`config.mk`:
```
export PLATFORM = asap7
export DESIGN_NAME = digit_glyph_fetch
export DESIGN_NICKNAME = d
export VERILOG_FILES = /design/src/rtl/digit_glyph_fetch.sv
export SDC_FILE = /design/constraint.sdc
export NUM_CORES = 1
export LEC_CHECK = 0
export BUFFER_PORTS_ARGS = -buffer_cell BUFx2_ASAP7_75t_R
export CORE_UTILIZATION = 56
export CORNER = BC
export CTS_CLUSTER_DIAMETER = 8
export CTS_CLUSTER_SIZE = 30
export DETAILED_ROUTE_END_ITERATION = 10
export PLACE_DENSITY = 0.8
export SLEW_MARGIN = 30
export SYNTH_ARGS = -nofsm -noshare
export SYNTH_HDL_FRONTEND = slang
export SYNTH_SLANG_ARGS = --single-unit
```
`constraint.sdc`:
```
# times in ps, capacitances in fF
create_clock -name clk -period 433 [get_ports clk]
set_clock_uncertainty 15 [all_clocks]
set_input_delay 129.9 -clock clk [delete_from_list [all_inputs] [get_ports clk]]
set_output_delay 129.9 -clock clk [all_outputs]
set_load 2 [all_outputs]
```
`src/rtl/digit_glyph_fetch.sv`:
```
// digit_glyph_fetch: walks the 15 ROM words of a 3x5 digit glyph and packs
// them into a bitmap. The ROM may be combinational or registered; the read
// latency is a build-time parameter, so the renderer never sees ROM timing.
//
// Handshakes (both sides): a transfer happens on a rising clk edge where
// valid && ready are both high. A producer holds valid and its payload stable
// until that edge. req_ready is high only in IDLE. bmp_valid is high only in
// DONE, where bmp_bits/bmp_err stay frozen until bmp_ready is seen.
module digit_glyph_fetch #(
    parameter int GLYPH_W   = 3,
    parameter int GLYPH_H   = 5,
    parameter int ADDR_W    = 8,
    parameter int DATA_W    = 8,
    parameter int READ_LAT  = 1,
    parameter int MAX_DIGIT = 9
) (
    input  logic                       clk,
    input  logic                       rst_n,
    input  logic                       req_valid,
    output logic                       req_ready,
    input  logic [3:0]                 req_digit,
    output logic [ADDR_W-1:0]          rom_addr,
    input  logic [DATA_W-1:0]          rom_data,
    output logic                       bmp_valid,
    input  logic                       bmp_ready,
    output logic [GLYPH_W*GLYPH_H-1:0] bmp_bits,
    output logic                       bmp_err,
    output logic [1:0]                 o_dbg_state
);

    localparam int NPIX = GLYPH_W * GLYPH_H;
    localparam logic [3:0] LAST_IDX = 4'(NPIX - 1);
    localparam logic [3:0] MAX_D    = 4'(MAX_DIGIT);
    localparam logic [1:0] LAT      = 2'(READ_LAT);
    localparam bit         HAS_LAT  = (READ_LAT > 0);

    typedef enum logic [1:0] {
        S_IDLE  = 2'd0,
        S_FETCH = 2'd1,
        S_DRAIN = 2'd2,
        S_DONE  = 2'd3
    } state_t;

    state_t r_state;
    state_t w_next;

    logic [3:0]        r_digit;   // digit latched at accept
    logic [3:0]        r_cyc;     // issue index, 0..14
    logic [3:0]        r_cap;     // next pixel index to capture
    logic [1:0]        r_skip;    // cycles left before the first sample lands
    logic [NPIX-1:0]   r_bits;
    logic              r_err;

    logic              w_accept;
    logic              w_legal;
    logic              w_walk;
    logic              w_capture;
    logic              w_last_cap;
    logic [3:0]        w_issue;
    logic [ADDR_W-1:0] w_digit_ext;
    logic [ADDR_W-1:0] w_base;

    assign w_accept    = req_valid && req_ready;
    assign w_legal     = (req_digit <= MAX_D);
    assign w_walk      = (r_state == S_FETCH) || (r_state == S_DRAIN);
    // A sample is captured every walk cycle once the first ROM word has had
    // READ_LAT cycles to arrive; the pixel index runs behind the issue index.
    assign w_capture   = w_walk && (r_skip == 2'd0);
    assign w_last_cap  = w_capture && (r_cap == LAST_IDX);
    // DRAIN keeps the last address on the bus.
    assign w_issue     = (r_state == S_FETCH) ? r_cyc : LAST_IDX;
    // base = digit*15 without a multiplier.
    assign w_digit_ext = ADDR_W'(r_digit);
    assign w_base      = (w_digit_ext << 4) - w_digit_ext;

    // State register.
    always_ff @(posedge clk) begin
        if (!rst_n) r_state <= S_IDLE;
        else        r_state <= w_next;
    end

    // Next-state logic.
    always_comb begin
        w_next = r_state;
        case (r_state)
            S_IDLE: begin
                if (w_accept) w_next = w_legal ? S_FETCH : S_DONE;
            end
            S_FETCH: begin
                if (r_cyc == LAST_IDX) w_next = HAS_LAT ? S_DRAIN : S_DONE;
            end
            S_DRAIN: begin
                if (w_last_cap) w_next = S_DONE;
            end
            S_DONE: begin
                if (bmp_ready) w_next = S_IDLE;
            end
            default: w_next = S_IDLE;
        endcase
    end

    // Output decode from the current state.
    always_comb begin
        req_ready   = (r_state == S_IDLE) && rst_n;
        bmp_valid   = (r_state == S_DONE);
        rom_addr    = w_walk ? (w_base + ADDR_W'(w_issue)) : '0;
        bmp_bits    = r_bits;
        bmp_err     = r_err;
        o_dbg_state = r_state;
    end

    // Datapath: digit latch, issue/capture counters and bitmap assembly.
    always_ff @(posedge clk) begin
        if (!rst_n) begin
            r_digit <= 4'd0;
            r_cyc   <= 4'd0;
            r_cap   <= 4'd0;
            r_skip  <= 2'd0;
            r_bits  <= '0;
            r_err   <= 1'b0;
        end else begin
            if (r_state == S_IDLE && w_accept) begin
                r_digit <= req_digit;
                r_cyc   <= 4'd0;
                r_cap   <= 4'd0;
                r_skip  <= LAT;
                if (w_legal) begin
                    r_err  <= 1'b0;
                end else begin
                    r_bits <= '0;
                    r_err  <= 1'b1;
                end
            end
            if (r_state == S_FETCH && r_cyc != LAST_IDX) begin
                r_cyc <= r_cyc + 4'd1;
            end
            if (w_walk && r_skip != 2'd0) begin
                r_skip <= r_skip - 2'd1;
            end
            if (w_capture) begin
                r_bits[r_cap] <= |rom_data;
                r_cap         <= r_cap + 4'd1;
            end
            if (r_state == S_DONE && bmp_ready) begin
                r_err <= 1'b0;
            end
        end
    end

endmodule

```
`asap7_excerpts/config.mk`:
```
# From asap7/config.mk (excerpt)
# The design's config.mk overrides what is set with ?=.
export DONT_USE_CELLS          = *x1p*_ASAP7* *xp*_ASAP7*
export DONT_USE_CELLS          += SDF* ICG*
export IO_PLACER_H             ?= M4
export IO_PLACER_V             ?= M5
export PLACE_DENSITY ?= 0.60
export MIN_ROUTING_LAYER       ?= M2
export MIN_CLK_ROUTING_LAYER   ?= M4
export MAX_ROUTING_LAYER       ?= M7
```
`asap7_excerpts/tech.lef`:
```
# From asap7/lef/asap7_tech_1x_201209.lef (excerpt)
LAYER M1
  TYPE ROUTING ;
  DIRECTION VERTICAL ;
  PITCH 0.036 ;
  WIDTH 0.018 ;
END M1
LAYER M2
  TYPE ROUTING ;
  DIRECTION HORIZONTAL ;
  WIDTH 0.018 ;
  PITCH 0.045 0.036 ;
END M2
LAYER M3
  TYPE ROUTING ;
  DIRECTION VERTICAL ;
  PITCH 0.036 ;
  WIDTH 0.018 ;
END M3
LAYER M4
  TYPE ROUTING ;
  DIRECTION HORIZONTAL ;
  PITCH 0.048 ;
  WIDTH 0.024 ;
END M4
LAYER M5
  TYPE ROUTING ;
  DIRECTION VERTICAL ;
  PITCH 0.048 ;
  WIDTH 0.024 ;
END M5
LAYER M6
  TYPE ROUTING ;
  DIRECTION HORIZONTAL ;
  PITCH 0.064 ;
  WIDTH 0.032 ;
END M6
LAYER M7
  TYPE ROUTING ;
  DIRECTION VERTICAL ;
  PITCH 0.064 ;
  WIDTH 0.032 ;
  TYPE ROUTING ;
  DIRECTION VERTICAL ;
END M7
# From asap7/lef/asap7sc7p5t_28_R_1x_220121a.lef (excerpt)
SITE asap7sc7p5t
  CLASS CORE ;
  SIZE 0.054 BY 0.270 ;
END asap7sc7p5t
```
`asap7_excerpts/setRC.tcl`:
```
# From asap7/setRC.tcl (excerpt)
# Resistance in kohm and capacitance in fF, per um of wire. Final timing uses extracted values instead.
set_layer_rc -layer M2 -resistance 4.62311E-02 -capacitance 1.84542E-01
set_layer_rc -layer M3 -resistance 3.63251E-02 -capacitance 1.53955E-01
set_layer_rc -layer M4 -resistance 2.03083E-02 -capacitance 1.89434E-01
set_layer_rc -layer M5 -resistance 1.93005E-02 -capacitance 1.71593E-01
set_layer_rc -layer M6 -resistance 1.18619E-02 -capacitance 1.76146E-01
set_layer_rc -layer M7 -resistance 1.25311E-02 -capacitance 1.47030E-01
set_wire_rc -signal -resistance 3.23151E-02 -capacitance 1.73323E-01
set_wire_rc -clock -resistance 5.13971E-02 -capacitance 1.44549E-01
```
`asap7_excerpts/cells.lib`:
```
/* Parts of the Liberty data used for synthesis and timing (excerpt, values as in the source). It
   holds, for a selection of cell families, the type with the most instances after synthesis (run
   1). Some cells of the worst setup path after synthesis (run 1) are included. Some of that path's
   arcs have their delay table, with only the index points near the path's slews and loads. Units
   and nominal conditions, the same in each file, are given once. Everything else is left out. */
/* asap7/lib/NLDM/asap7sc7p5t_INVBUF_RVT_FF_nldm_220122.lib.gz */
library (asap7sc7p5t_INVBUF_RVT_FF_nldm_211120) {
  delay_model : table_lookup;
  capacitive_load_unit (1,ff);
  leakage_power_unit : "1pW";
  time_unit : "1ps";
  voltage_unit : "1V";
  nom_temperature : 0;
  nom_voltage : 0.77;
  operating_conditions (PVT_0P77V_0C) {
    process : 1;
    temperature : 0;
    voltage : 0.77;
  }
  lu_table_template (delay_template_7x7_x1) {
    variable_1 : input_net_transition;
    variable_2 : total_output_net_capacitance;
  }
  cell (BUFx6f_ASAP7_75t_R) {
    area : 0.1458;
    pin (Y) {
      direction : output;
      function : "A";
      timing () {
        related_pin : "A";
        timing_sense : positive_unate;
        timing_type : combinational;
        cell_fall (delay_template_7x7_x1) {
          index_1 ("10, 20");
          index_2 ("5.76, 11.52");
          values ( \
            "14.9841, 17.745", \
            "18.0847, 20.795" \
          );
        }
      }
    }
    pin (A) {
      direction : input;
      capacitance : 1.33316;
    }
  }
  cell (INVx1_ASAP7_75t_R) {
    area : 0.04374;
    leakage_power () {
      value : 32.6162;
    }
    pin (Y) {
      direction : output;
      function : "!A";
    }
    pin (A) {
      direction : input;
      capacitance : 0.683716;
    }
  }
  cell (INVx2_ASAP7_75t_R) {
    area : 0.05832;
    pin (Y) {
      direction : output;
      function : "!A";
      timing () {
        related_pin : "A";
        timing_sense : negative_unate;
        timing_type : combinational;
        cell_fall (delay_template_7x7_x1) {
          index_1 ("10, 20");
          index_2 ("2.88, 5.76");
          values ( \
            "7.70026, 11.1566", \
            "9.84565, 14.151" \
          );
        }
      }
    }
    pin (A) {
      direction : input;
      capacitance : 1.32045;
    }
  }
}
/* asap7/lib/NLDM/asap7sc7p5t_OA_RVT_FF_nldm_211120.lib.gz */
library (asap7sc7p5t_OA_RVT_FF_nldm_211120) {
  lu_table_template (delay_template_7x7_x1) {
    variable_1 : input_net_transition;
    variable_2 : total_output_net_capacitance;
  }
  cell (OA21x2_ASAP7_75t_R) {
    area : 0.10206;
    leakage_power () {
      value : 118.393;
    }
    pin (Y) {
      direction : output;
      function : "(A1 * B) + (A2 * B)";
      timing () {
        related_pin : "A2";
        timing_sense : positive_unate;
        timing_type : combinational;
        cell_rise (delay_template_7x7_x1) {
          index_1 ("40, 80");
          index_2 ("1.44, 2.88");
          values ( \
            "23.0486, 25.6471", \
            "27.9889, 30.6304" \
          );
        }
      }
    }
    pin (A1) {
      direction : input;
      capacitance : 0.618357;
    }
    pin (A2) {
      direction : input;
      capacitance : 0.64849;
    }
    pin (B) {
      direction : input;
      capacitance : 0.636321;
    }
  }
}
/* asap7/lib/NLDM/asap7sc7p5t_SIMPLE_RVT_FF_nldm_211120.lib.gz */
library (asap7sc7p5t_SIMPLE_RVT_FF_nldm_250407) {
  lu_table_template (delay_template_7x7) {
    variable_1 : input_net_transition;
    variable_2 : total_output_net_capacitance;
  }
  cell (AND2x2_ASAP7_75t_R) {
    area : 0.08748;
    pin (Y) {
      direction : output;
      function : "(A * B)";
      timing () {
        related_pin : "B";
        timing_sense : positive_unate;
        timing_type : combinational;
        cell_rise (delay_template_7x7) {
          index_1 ("5, 10, 20, 40");
          index_2 ("2.88, 5.76");
          values ( \
            "17.064, 21.3821", \
            "18.5079, 22.8394", \
            "21.1732, 25.5252", \
            "24.7497, 29.1523" \
          );
        }
      }
    }
    pin (A) {
      direction : input;
      capacitance : 0.565527;
    }
    pin (B) {
      direction : input;
      capacitance : 0.577011;
    }
  }
  cell (AND3x1_ASAP7_75t_R) {
    area : 0.08748;
    cell_leakage_power : 64.4823;
    leakage_power () {
      value : 64.4823;
    }
    pin (Y) {
      direction : output;
      function : "(A * B * C)";
    }
    pin (A) {
      direction : input;
      capacitance : 0.653322;
    }
    pin (B) {
      direction : input;
      capacitance : 0.612447;
    }
    pin (C) {
      direction : input;
      capacitance : 0.645417;
    }
  }
}
/* asap7/lib/NLDM/asap7sc7p5t_SEQ_RVT_FF_nldm_220123.lib */
library (asap7sc7p5t_SEQ_RVT_FF_nldm_220123) {
  lu_table_template (delay_template_7x7) {
    variable_1 : input_net_transition;
    variable_2 : total_output_net_capacitance;
  }
  cell (DFFHQNx1_ASAP7_75t_R) {
    area : 0.2916;
    leakage_power () {
      value : 150.698;
    }
    pin (QN) {
      direction : output;
      function : "IQN";
      timing () {
        related_pin : "CLK";
        timing_sense : non_unate;
        timing_type : rising_edge;
        cell_fall (delay_template_7x7) {
          index_1 ("5, 10");
          index_2 ("0.72, 1.44");
          values ( \
            "32.221, 35.789", \
            "33.746, 37.3171" \
          );
        }
      }
    }
    pin (CLK) {
      direction : input;
      capacitance : 0.52201;
    }
    pin (D) {
      direction : input;
      capacitance : 0.62135;
    }
    ff (IQN,IQNN) {
      clocked_on : "CLK";
      next_state : "!D";
    }
  }
}
```
## Yosys cells after proc, flatten, opt, wreduce, memory -nomap -nowiden

Index checks and enable logic that the tools add are counted.

| storage, ports and cells | value |
|---|---|
| register bits | 32 |
| latch bits | 0 |
| bits in writable memories | 0 |
| bits in read-only memories | 0 |
| output and inout port bits | 28 |
| word-level logic and storage cells | 66 |
| memories kept | 0 |

| cells by class | value |
|---|---|
| add/sub/neg operators | 5 |
| $mul | 0 |
| divide/modulo/power cells | 0 |
| $lt $le $gt $ge | 3 |
| equal/unequal tests | 10 |
| shifts and indexed selects | 0 |
| mux-type cells | 21 |
| bitwise operators | 1 |
| reduce and logical (&&, ||, !) cells | 19 |

Operators by type and width:

| kind | number |
|---|---|
| 2-to-1 mux 15 bit | 4 |
| 2-to-1 mux 4 bit | 4 |
| bitwise mux 15 bit | 1 |
| 2-to-1 mux 2 bit | 7 |
| logical AND 1 bit | 9 |
| adder 4 x 1 -> 4 bit, second input constant | 2 |
| adder 8 x 4 -> 8 bit | 1 |
| equality test 4 bit, second input constant | 2 |
| 2-to-1 mux 8 bit | 1 |
| case mux 2 bit (4 select lines) | 1 |
| nonzero test 2 bit | 4 |
| OR reduction 8 bit | 1 |
| subtractor 8 x 4 -> 8 bit | 1 |
| less-than comparator 4 x 5 -> 1 bit, second input constant | 1 |
| demux 1 bit (select 4 bit) | 1 |
| equality test 2 bit, second input constant | 2 |
| >= comparator 4 x 1 -> 1 bit, second input constant | 1 |
| <= comparator 4 bit, second input constant | 1 |
| logical NOT 2 bit | 2 |
| != test 2 x 1 -> 1 bit, second input constant | 2 |
| != test 2 bit, second input constant | 2 |
| != test 4 bit, second input constant | 1 |
| AND reduction 4 bit | 1 |
| equality test 2 x 1 -> 1 bit, second input constant | 1 |
| other kinds (5) | 6 |

## Logic depth before layout (Yosys ltp)

Gate-level depths: netlist (run 1).

| logic depth | value |
|---|---|
| depth after elaboration | 8 |
| gate-level depth with buffers | 11 |

## Least setup slack after synthesis (run 1)

Ideal clock, no wire load.

| timing path | value |
|---|---|
| path kind | register -> output |
| start point | reg r_state[0], in the netlist o_dbg_state[0] |
| end point | out rom_addr[4] |
| data arrival time | 231.6 ps |
| required time | 288.1 ps |
| path slack | 56.5 ps |
| stages on the path, launching flop included | 12 |
| buffers on the path | 1 |
| cell sequence | DFFHQNx1 > BUFx6f > INVx2 > AND2x2 > AO21x1 > INVx2 > FAx1 > OA21x2 > NOR2x1 > OA21x2 > OA21x2 > OA21x2 |

| on the way | value |
|---|---|
| cells in the longest elaborated chain, start to end | 4 |
| elaborated cells on any way between the ends | 6 |
| classes of those cells | add/sub (1); eq/ne (2); mux (2); reduce/logical (1) |

RTL lines:

| what | RTL line | source |
|---|---|---|
| start: declaration | 44 | `state_t r_state;` |
| start signal: assignment | 79 | `else r_state <= w_next;` |
| equality test 2 x 1 -> 1 bit | 65, 71 |  |
| 2-to-1 mux 4 bit | 71 | `assign w_issue = (r_state == S_FETCH) ? r_cyc : LAST_IDX;` |
| adder 8 x 4 -> 8 bit | 106 | `rom_addr = w_walk ? (w_base + ADDR_W'(w_issue)) : '0;` |
| 2-to-1 mux 8 bit * | 106 |  |
| end: declaration | 22 | `output logic [ADDR_W-1:0] rom_addr,` |

Mark *: on every way between the ends. The rest lies on a longest branch, timed or not.

## Worst setup path in the final report (run 1)

| timing path | value |
|---|---|
| start point | reg r_cyc[0] |
| end point | out rom_addr[4] |

| on the way | value |
|---|---|
| cells in the longest elaborated chain, start to end | 3 |

RTL lines:

| what | RTL line | source |
|---|---|---|
| start: declaration | 48 | `logic [3:0] r_cyc;` |
| start signal: assignment | 135 | `r_cyc <= r_cyc + 4'd1;` |
| 2-to-1 mux 4 bit | 71 |  |
| adder 8 x 4 -> 8 bit | 106 |  |
| 2-to-1 mux 8 bit | 106 |  |

Every way passes these cells.

## Cells and area after synthesis (run 1), for the excerpt's cell types

Cells by type:

| cell type | number | area of all instances (um2) |
|---|---|---|
| INVx1 | 34 | 1.487 |
| DFFHQNx1 | 32 | 9.331 |
| AND3x1 | 29 | 2.537 |
| OA21x2 | 20 | 2.041 |
| AND2x2 | 11 | 0.962 |
| BUFx6f | 2 | 0.292 |
| INVx2 | 2 | 0.117 |
| types not in the excerpt (24) | 128 | 14.318 |
| all cells | 258 | 31.085 |

## Worst setup path after synthesis (run 1), arc by arc

Ideal clock, no wire load.

| start of the path | value |
|---|---|
| path kind | register -> output |
| clock arrival at the launching flip-flop | 0.0 ps |

Arcs:

| cell type | arc | edges | input transition (ps) | output load (fF) | cell delay (ps) |
|---|---|---|---|---|---|
| DFFHQNx1 | CLK -> QN | rise -> fall | 0.0 | 1.33 | 33.7 |
| BUFx6f | A -> Y | fall -> fall | 16.7 | 9.05 | 18.6 |
| INVx2 | A -> Y | fall -> rise | 11.3 | 5.69 | 12.7 |
| AND2x2 | B -> Y | rise -> rise | 19.0 | 4.28 | 23.0 |
| AO21x1 | A2 -> Y | rise -> rise | 17.1 | 1.84 | 18.8 |
| INVx2 | A -> Y | rise -> fall | 14.4 | 4.10 | 10.3 |
| FAx1 | CI -> CON | fall -> rise | 13.1 | 3.28 | 29.5 |
| OA21x2 | A2 -> Y | rise -> rise | 53.2 | 1.10 | 24.1 |
| NOR2x1 | B -> Y | rise -> fall | 8.9 | 0.65 | 6.6 |
| OA21x2 | A2 -> Y | fall -> fall | 11.1 | 2.01 | 19.6 |
| OA21x2 | A1 -> Y | fall -> fall | 9.8 | 0.62 | 16.6 |
| OA21x2 | A1 -> Y | fall -> fall | 6.1 | 2.00 | 18.2 |

| end of the path | value |
|---|---|
| data arrival time | 231.6 ps |
| required time | 288.1 ps |
| path slack | 56.5 ps |

==> results by group, run 1 <==
Run status
  – Status: finished, final reports clean

Route
  – Max Used Layer: M5
  – M4 Wirelength: 45 um
  – Vias: 2301
  – DR WL/cell: 1.62 um
  – WL final: 566 um
  – M2 WL: 241 um
  – Vias per cell: 6.57
  – Routed Antenna Nets: 0
  – DRT Pass-1 Iters: 3
  – DRC: 0
  – 1st-iter DRT viols: 39
  – WL M3: 262 um

Logic synthesis
  – Async SR Flop Fraction: 0%
  – Syn_nets: 275
  – Post-synth cell types: 31
  – Synth top area cells: DFFHQNx1, AOI211x1, AND3x1
  – Top FF cell, synth: DFFHQNx1
  – Synth Warn #: 1
  – Synth Area per Inst: 0.120 um^2
  – Cell taking the most area after synthesis: DFFHQNx1
  – Most frequent cell after synthesis: INVx1
  – Post-synthesis cell area: 31.1 um^2
  – Sequential fraction of the synthesis area: 30.0%
  – Most common library cells after synthesis: INVx1, DFFHQNx1, AND3x1
  – Synth top area share: 30.0%
  – #FFs+latches synth: 32
  – Gate Count Post-Synth: 258

STA
  – Setup violations, final: 0
  – Final hold violation count: 0
  – Slew Viols, Final: 0
  – Fmax: 2.38 GHz
  – RSZ-0062 raised after global routing: no
  – Clock period minus worst slack: 421 ps
  – Setup TNS: 0 ps
  – Tightest Pin Transition: 68.5 ps
  – Fin worst setup slack: 12.4 ps
  – Final Cycle Share: 97.1%
  – Slew headroom: 78.6%

Die
  – Placeable Area: 53.9 um^2
  – Die W: 9.45 um
  – Starting Density: 57.6%
  – IO Count: 44
  – Rows: 27
  – Die Ht: 9.45 um
  – Die footprint: 89.3 um^2

Clocking
  – Cts repair resizes: 0
  – CTS tree: built
  – Clock sinks: 32
  – Clock Tree Buf Depth: 2
  – Root buf cell: BUFx2
  – Inserted Clock Buffers: 5
  – Setup Buffers After CTS: 0
  – Insertion delay to the later sink of the worst-skew pair: 37 ps
  – H-tree depth: 2
  – Hold-fix buffers, CTS: 0
  – CTS clk-pin slew, worst paths: 23 ps

GRT
  – Largest net degree at the start of global routing: 15
  – GRT Overall Usage: 7.88%
  – Global route total overflow: 0
  – Vias in the first global route: 2061
  – First-pass GRT wire length: 912 um

Finish
  – Final core occ: 65.8%
  – Syn-to-layout area delta: 14.1%
  – Filler Cells Inserted: 311
  – # nets final: 312
  – Share of layout cells above drive strength 1: 37.8%
  – # diodes: 0

Job
  – Max_cap viols: 0

Place
  – GPL Wtd Cong: 0.509
  – Port Buffer Count: 43
  – Dpl ws: 57.2 ps
  – Detailed Place HPWL: 438 um

Critical path
  – CP max-delay cell: DFFHQNx1
  – Critical path buffers and inverters: 3
  – Largest stage delay, worst path: 54 ps
  – Crit-path cells: INVx1, AO21x1, INVx2, FAx1, OA21x2, NOR2x1, OA21x2, OA21x2, OA21x2, BUFx2
  – Delay-heaviest family, CP: compound AO/OA/AOI/OAI gates
  – Element type at the critical path start: flip-flop
  – Critical setup path kind: reg -> out
  – CP endpoint kind: output port
  – CP max FO: 6
  – Data arrival, critical path: 276 ps
  – Required @ worst endpoint: 288 ps
  – Most Frequent Cell on Critical Path: OA21x2

Pwr
  – Pleak: 0.0218 uW
  – Maximum VDD drop: 2.91 mV
  – Power per cell area: 14400 nW/um^2

Hold path
  – Min-Delay Path Class: reg -> reg
-- tightest hold or removal path, delay by kind of cell, from the launching register on --
| kind | cells | cell delay [ps] |
|---|---|---|
| buf+inv | 1 | 7 |
| flops | 1 | 44 |
| simple gates | 1 | 11 |
-- sequential cells by signal (all words and copies together) (netlist names) --
signal,count
r_cyc,4
r_skip,2
r_cap,4
r_digit,4
bmp_bits,15
bmp_err,1
o_dbg_state,2
-- per-layer routing --
metal  vias to the layer above  GRT usage (%)
M3                         105           15.2
M4                          22           2.68
M2                        1216           17.8
M1                         958              -
M5                           0           2.80
M6                           0              0
M7                           -              0
-- final timing paths --
| kind | start | end | slack, ps | cells past startpoint |
|---|---|---|---|---|
| setup / recovery | r_cyc[0]$_SDFFE_PN0P_ | rom_addr[4] | 12 | 10 |
| hold / removal | r_skip[1]$_SDFFE_PN0P_ | r_skip[1]$_SDFFE_PN0P_ | 33 | 2 |
| setup reg to reg | o_dbg_state[1]$_SDFFE_PN0P_ | bmp_bits[8]$_SDFF_PN0_ | 180 | 6 |
| hold reg to reg | r_skip[1]$_SDFFE_PN0P_ | r_skip[1]$_SDFFE_PN0P_ | 33 | 2 |
-- layout by cell type (no fill, tap or decap), types with 2 or more instances in the layout --
master	count
XOR2x2	2
OR4x1	3
DFFHQNx1	32
NOR2x1	8
AOI21x1	7
AND3x1	29
INVx1	34
AOI211x1	17
NAND2x1	11
AO221x1	2
XNOR2x2	4
AO21x1	16
INVx2	2
AND4x1	6
OAI21x1	5
AND2x2	11
OA211x2	6
OR3x1	7
OA21x2	20
BUFx3	5
BUFx2	49
OR2x2	10
-- layout make-up --
class / instances / area [um^2] / share of cell area [%]
Multi-Input combinational cell: 172 / 18.6 / 52.6
Sequential cell: 32 / 9.33 / 26.3
Timing Repair Buffer: 48 / 3.57 / 10.1
Inverter: 36 / 1.60 / 4.52
Tap cell: 54 / 1.57 / 4.44
Clock buffer: 7 / 0.671 / 1.89
Clock inverter: 1 / 0.0729 / 0.206
-- kinds of logic (layout without fill, tap and decap cells) --
group / after synthesis / count (layout) / share of synthesized area [%]
AND/OR/NAND/NOR: 89 / 89 / 26.1
AO/OA/AOI/OAI: 75 / 75 / 29.5
buffers and inverters: 54 / 92 / 9.99
flip-flops: 32 / 32 / 30.0
XOR/XNOR: 7 / 7 / 3.66
adder cells (fa/ha/maj): 1 / 1 / 0.657
-- power breakdown --
part	switching, uW	total [uW]	internal, uW
Combinational	155	282	127
Clock	40.3	75.6	35.2
Sequential	19.0	154	135
-- metrics by stage --
| step | area [um^2] | instances | hold WS, ps | power (uW) |
|---|---|---|---|---|
| floorplan | 31.1 | 258 | 29.5 | 412 |
| global placement | 34.7 | 342 | 31.2 | 439 |
| detailed placement | 34.7 | 342 | 31.9 | 441 |
| CTS | 35.5 | 350 | 32.1 | 513 |
| global route | 35.5 | 350 | 34.5 | 528 |
| finish | 35.5 | 350 | 33.0 | 512 |
Note: power is estimated with default switching activity, not from simulation.
==> run 2: changes to the inputs <==
Settings changed: CORE_UTILIZATION 56 to 45, PLACE_DENSITY 0.8 to 0.67.
==> run 2 against run 1 <==
Against the previous run: flip-flop and latch count did not move; hold slack worse by 0.91 ps; maximum frequency is essentially flat; routed wire length increased by 4.4%; critical path depth stayed put; power up 3.3%; critical path type unchanged; highest routed layer unchanged.
==> results by group, run 2 (same netlist as run 1, synthesis figures left out) <==
Route
  – M2 WL: 250 um (+3.7%)
  – Routed Antenna Nets: 0 (unchanged)
  – Vias: 2335 (+1.5%)
  – DRC: 0 (unchanged)
  – M4 Wirelength: 70 um (+56%)
  – DR WL/cell: 1.66 um (+2.7%)
  – 1st-iter DRT viols: 39 (unchanged)
  – DRT Pass-1 Iters: 4 (+1)
  – Vias per cell: 6.56 (-0.23%)
  – WL M3: 259 um (-1.1%)
  – WL final: 591 um (+4.4%)

Clocking
  – Cts repair resizes: 0 (unchanged)
  – H-tree depth: 2 (unchanged)
  – Setup Buffers After CTS: 0 (unchanged)
  – Clock Tree Buf Depth: 2 (unchanged)
  – Root buf cell: BUFx2
  – Clock sinks: 32 (unchanged)
  – Hold-fix buffers, CTS: 0 (unchanged)
  – Inserted Clock Buffers: 5 (unchanged)
  – Insertion delay to the later sink of the worst-skew pair: 38 ps (about the same)
  – CTS tree: built
  – CTS clk-pin slew, worst paths: 24 ps (about the same)

Finish
  – Final instance area: 35.9 um^2 (+1.1%)
  – Register area: 9.33 um^2 (unchanged)
  – Multi-input gate area: 18.6 um^2 (unchanged)
  – Filler Cells Inserted: 386 (+24%)
  – # diodes: 0 (unchanged)
  – Syn-to-layout area delta: 15.3%
  – Share of layout cells above drive strength 1: 37.8% (unchanged)
  – Most frequent cells in the layout: BUFx2, INVx1, DFFHQNx1, AND3x1, OA21x2
  – Most common cell after layout, fill and taps aside: BUFx2
  – Max FFs per register: 15 (unchanged)
  – Final core occ: 53.6% (-12 points)
  – # nets final: 312 (unchanged)

Critical path
  – Critical setup path kind: reg -> out
  – Required @ worst endpoint: 288 ps (about the same)
  – CP max-delay cell: DFFHQNx1
  – Element type at the critical path start: flip-flop
  – CP endpoint kind: output port
  – Most Frequent Cell on Critical Path: OA21x2
  – Largest stage delay, worst path: 54 ps (about the same)
  – Crit-path cells: INVx1, AO21x1, INVx2, FAx1, OA21x2, NOR2x1, OA21x2, OA21x2, OA21x2, BUFx2
  – Data arrival, critical path: 276 ps (about the same)
  – Worst R2R Setup Slack: 180 ps (about the same)
  – CP max FO: 6 (unchanged)

Die
  – Die W: 10.3 um (+9.1%)
  – Starting Density: 46.4% (-11 points)
  – Die footprint: 106 um^2 (+19%)
  – Rows: 30 (+11%)
  – Die Ht: 10.3 um (+9.1%)
  – IO Count: 44 (unchanged)
  – Placeable Area: 66.9 um^2 (+24%)

STA
  – Setup TNS: 0 ps (unchanged)
  – Final hold violation count: 0 (unchanged)
  – Fmax: 2.38 GHz (about the same)
  – Final Cycle Share: 97.2% (about the same)
  – Slew headroom: 77.6% (-0.94 points)
  – Setup violations, final: 0 (unchanged)
  – Tightest Pin Transition: 71.6 ps (+3.02 ps)
  – Slew Viols, Final: 0 (unchanged)
  – RSZ-0062 raised after global routing: no
  – Clock period minus worst slack: 421 ps (+0.324 ps)
  – Hold slack: 32.1 ps (-0.908 ps)

Pwr
  – Maximum VDD drop: 3.00 mV (+3.2%)
  – Pleak: 0.0221 uW (+1.0%)
  – Final Power: 529 uW (+3.3%)
  – Power per cell area: 14800 nW/um^2 (+2.2%)

Run status
  – Status: finished, final reports clean

GRT
  – Global route total overflow: 0 (unchanged)
  – Largest net degree at the start of global routing: 15 (unchanged)
  – Vias in the first global route: 2096 (+1.7%)
  – First-pass GRT wire length: 961 um (+5.4%)
  – GRT Overall Usage: 6.81% (-1.1 points)

Hold path
  – Min-Delay Path Class: reg -> reg

Job
  – Max_cap viols: 0 (unchanged)

Place
  – Placed Instance Area: 34.9 um^2 (+0.50%)
  – Detailed Place HPWL: 450 um (+2.7%)
  – GPL Wtd Cong: 0.545 (+7.2%)
  – Port Buffer Count: 43 (unchanged)
==> run 2: cell count changes in the layout (fill, tap and decap cells not counted) <==
| cell | previous run | this run |
|---|---|---|
| BUFx12 | 1 | 2 |
| BUFx2 | 49 | 48 |
| BUFx4f | 0 | 1 |
| INVx3 | 1 | 0 |
==> run 2: per-stage QoR <==
| stage | worst slack [ps] | cells |
|---|---|---|
| 5_1_grt | 3.74 | 356 |
| 2_1_floorplan | 56.5 | 258 |
| 4_1_cts | 13.5 | 356 |
| 3_3_place_gp | 60.9 | 348 |
| 6_report | 12.1 | 356 |
| 3_5_place_dp | 57.8 | 348 |
==> run 2: cell type report <==
type,count,area share (%)
clock buffer,8,2.64
inverter,36,4.47
multi-input combinational,172,52.0
sequential,32,26.0
tap,60,4.88
timing repair buffer,48,9.96
==> run 2: routing by layer <==
layer,part of all wire [%],GRT usage [%]
M2,42,17.0
M3,44,11.8
M4,12,3.03
M5,1.7,1.48
M6,0,0
M7,0,0
==> run 2: worst max-delay path, delay by kind of cell, from the launching register on <==
family	cells	cell delay, ps
flops	1	54
fa+ha+maj	1	32
buf+inv	3	47
simple gates	1	7
compound gates	5	97
==> run 2: report_power, final <==
| part | switching [uW] | internal [uW] | leakage (uW) |
|---|---|---|---|
| Combinational | 155 | 127 | 0.0161 |
| Sequential | 19.3 | 135 | 0.00525 |
| Clock | 39.7 | 52.1 | 0.000761 |
| Total | 214 | 315 | 0.0221 |
==> run 2: path summary, 6_finish.rpt <==
| path | startpoint | depth (start not counted) | to |
|---|---|---|---|
| min reg2reg | r_skip[1]$_SDFFE_PN0P_ | 2 | r_skip[1]$_SDFFE_PN0P_ |
| min | r_skip[1]$_SDFFE_PN0P_ | 2 | r_skip[1]$_SDFFE_PN0P_ |
| max | r_cyc[0]$_SDFFE_PN0P_ | 10 | rom_addr[4] |
| max reg2reg | o_dbg_state[1]$_SDFFE_PN0P_ | 6 | bmp_bits[10]$_SDFF_PN0_ |
==> run 3: changes to the inputs <==
Settings changed: CORE_MARGIN set to 1.5, CORE_UTILIZATION 45 to 37, PLACE_DENSITY 0.67 to not set, PLACE_DENSITY_LB_ADDON set to 0.15.
==> run 3 against run 2 <==
Against the previous run: routed wire length increased by 11%; final cell count grew 1.7%; hold slack improved by 0.31 ps; non-clock buffer count unchanged; via count rose by 1.9%; power is 2.9% lower; first-iteration DRC count rose by 41%; critical path depth stayed put; sequential power is essentially flat; flip-flop and latch count did not move; critical path type unchanged; largest power group unchanged.
==> results by group, run 3 (same netlist as run 1, synthesis figures left out) <==
Pwr
  – Pleak: 0.0218 uW (-1.0%)
  – Power per cell area: 14300 nW/um^2 (-2.8%)
  – Maximum VDD drop: 3.00 mV (-0.16%)
  – Final Power: 514 uW (-2.9%)

Place
  – GPL Wtd Cong: 0.539 (-1.1%)
  – Port Buffer Count: 43 (unchanged)
  – Detailed Place HPWL: 498 um (+11%)
  – Dpl cells: 354 (+1.7%)

STA
  – Slew headroom: 76.8% (-0.80 points)
  – Setup violations, final: 0 (unchanged)
  – Clock period minus worst slack: 419 ps (-1.44 ps)
  – Slew Viols, Final: 0 (unchanged)
  – Tightest Pin Transition: 74.1 ps (+2.57 ps)
  – Setup TNS: 0 ps (unchanged)
  – Fmax: 2.38 GHz (+0.34%)
  – RSZ-0062 raised after global routing: no
  – Final hold violation count: 0 (unchanged)
  – Final Cycle Share: 96.9% (-0.33 points)

Clocking
  – Hold-fix buffers, CTS: 0 (unchanged)
  – Clock Tree Buf Depth: 2 (unchanged)
  – Setup Buffers After CTS: 0 (unchanged)
  – CTS tree: built
  – H-tree depth: 2 (unchanged)
  – CTS clk-pin slew, worst paths: 23 ps (about the same)
  – Root buf cell: BUFx2
  – Clock sinks: 32 (unchanged)
  – Cts repair resizes: 0 (unchanged)
  – Inserted Clock Buffers: 5 (unchanged)
  – Insertion delay to the later sink of the worst-skew pair: 38 ps (about the same)

Finish
  – Max FFs per register: 15 (unchanged)
  – Syn-to-layout area delta: 15.2% (about the same)
  – Share of layout cells above drive strength 1: 37.8% (unchanged)
  – Fin cells: 362 (+1.7%)
  – Most frequent cells in the layout: BUFx2, INVx1, DFFHQNx1, AND3x1, OA21x2
  – Final core occ: 44.1% (-9.5 points)
  – Most common cell after layout, fill and taps aside: BUFx2
  – # nets final: 312 (unchanged)
  – # diodes: 0 (unchanged)

Critical path
  – Worst R2R Setup Slack: 182 ps (about the same)
  – Element type at the critical path start: flip-flop
  – Most Frequent Cell on Critical Path: OA21x2
  – CP max-delay cell: DFFHQNx1
  – Critical setup path kind: reg -> out
  – Largest stage delay, worst path: 54 ps (about the same)
  – Crit-path cells: INVx1, AO21x1, INVx2, FAx1, OA21x2, NOR2x1, OA21x2, OA21x2, OA21x2, BUFx2
  – Required @ worst endpoint: 288 ps (about the same)
  – CP endpoint kind: output port
  – CP max FO: 6 (unchanged)
  – Data arrival, critical path: 275 ps (about the same)

Route
  – Vias per cell: 6.57 (+0.24%)
  – DR WL/cell: 1.81 um (+8.8%)
  – M2 WL: 284 um (+14%)
  – Vias: 2380 (+1.9%)
  – WL M3: 291 um (+12%)
  – DRT Pass-1 Iters: 4 (unchanged)
  – DRC: 0 (unchanged)
  – M4 Wirelength: 57 um (-19%)
  – WL final: 654 um (+11%)
  – 1st-iter DRT viols: 55 (+41%)
  – Routed Antenna Nets: 0 (unchanged)

Die
  – Placeable Area: 81.3 um^2 (+22%)
  – Die footprint: 148 um^2 (+39%)
  – IO Count: 44 (unchanged)
  – Die Ht: 12.2 um (+18%)
  – Die W: 12.2 um (+18%)
  – Starting Density: 38.2% (-8.2 points)
  – Rows: 33 (+10%)

GRT
  – Largest net degree at the start of global routing: 18 (+3)
  – Global route total overflow: 0 (unchanged)
  – First-pass GRT wire length: 1.06 mm (+11%)
  – GRT Overall Usage: 5.44% (-1.4 points)
  – Vias in the first global route: 2203 (+5.1%)

Job
  – Max_cap viols: 0 (unchanged)

Run status
  – Status: finished, final reports clean

Hold path
  – Min-Delay Path Class: reg -> reg
run 3: cell types whose count changed in the layout (fill, tap and decap cells not counted):
cell,delta
BUFx12,-1
BUFx2,+1
BUFx4f,-1
INVx3,+1
run 3: through the flow:
step	cell area (um^2)	hold slack (ps)	worst slack (ps)
global placement	35.1	31.3	59.7
global route	35.8	35.1	3.07
detailed placement	35.1	31.5	57.0
floorplan	31.1	29.5	56.5
finish	35.8	32.4	13.5
CTS	35.8	32.0	12.8
run 3: critical path: cells and delay by family (launching register included):
family                   cells  cell delay [ps]
AO/OA/AOI/OAI                5               97
flip-flops                   1               53
buffers and inverters        3               47
adder cells (fa/ha/maj)      1               31
AND/OR/NAND/NOR              1                7
run 3: report_power, final:
group | leakage (uW) | total (uW) | internal, uW | switching (uW)
sequential | 0.00525 | 155 | 135 | 19.4
clock | 0.000538 | 75.4 | 35.2 | 40.1
combinational | 0.0161 | 284 | 128 | 157
run 3: cell type report:
type / instances / area, um^2
Clock buffer: 7 / 0.671
Clock inverter: 1 / 0.0729
Fill cell: 471 / 45.5
Inverter: 36 / 1.60
Multi-Input combinational cell: 172 / 18.6
Sequential cell: 32 / 9.33
Tap cell: 66 / 1.92
Timing Repair Buffer: 48 / 3.57
run 3: per-layer routing:
layer  GRT usage, %  part of all wire [%]
M2             13.1                    43
M3             9.87                    44
M4             2.22                   8.7
M5             1.40                   3.1
M6                0                     0
M7                0                     0
run 3: worst paths after layout:
kind | start | endpoint | cells past startpoint
worst min register to register | r_skip[1]$_SDFFE_PN0P_ | r_skip[1]$_SDFFE_PN0P_ | 2
worst min-delay path | r_skip[1]$_SDFFE_PN0P_ | r_skip[1]$_SDFFE_PN0P_ | 2
worst max-delay path | r_cyc[0]$_SDFFE_PN0P_ | rom_addr[4] | 10
worst max register to register | o_dbg_state[1]$_SDFFE_PN0P_ | bmp_bits[9]$_SDFF_PN0_ | 6
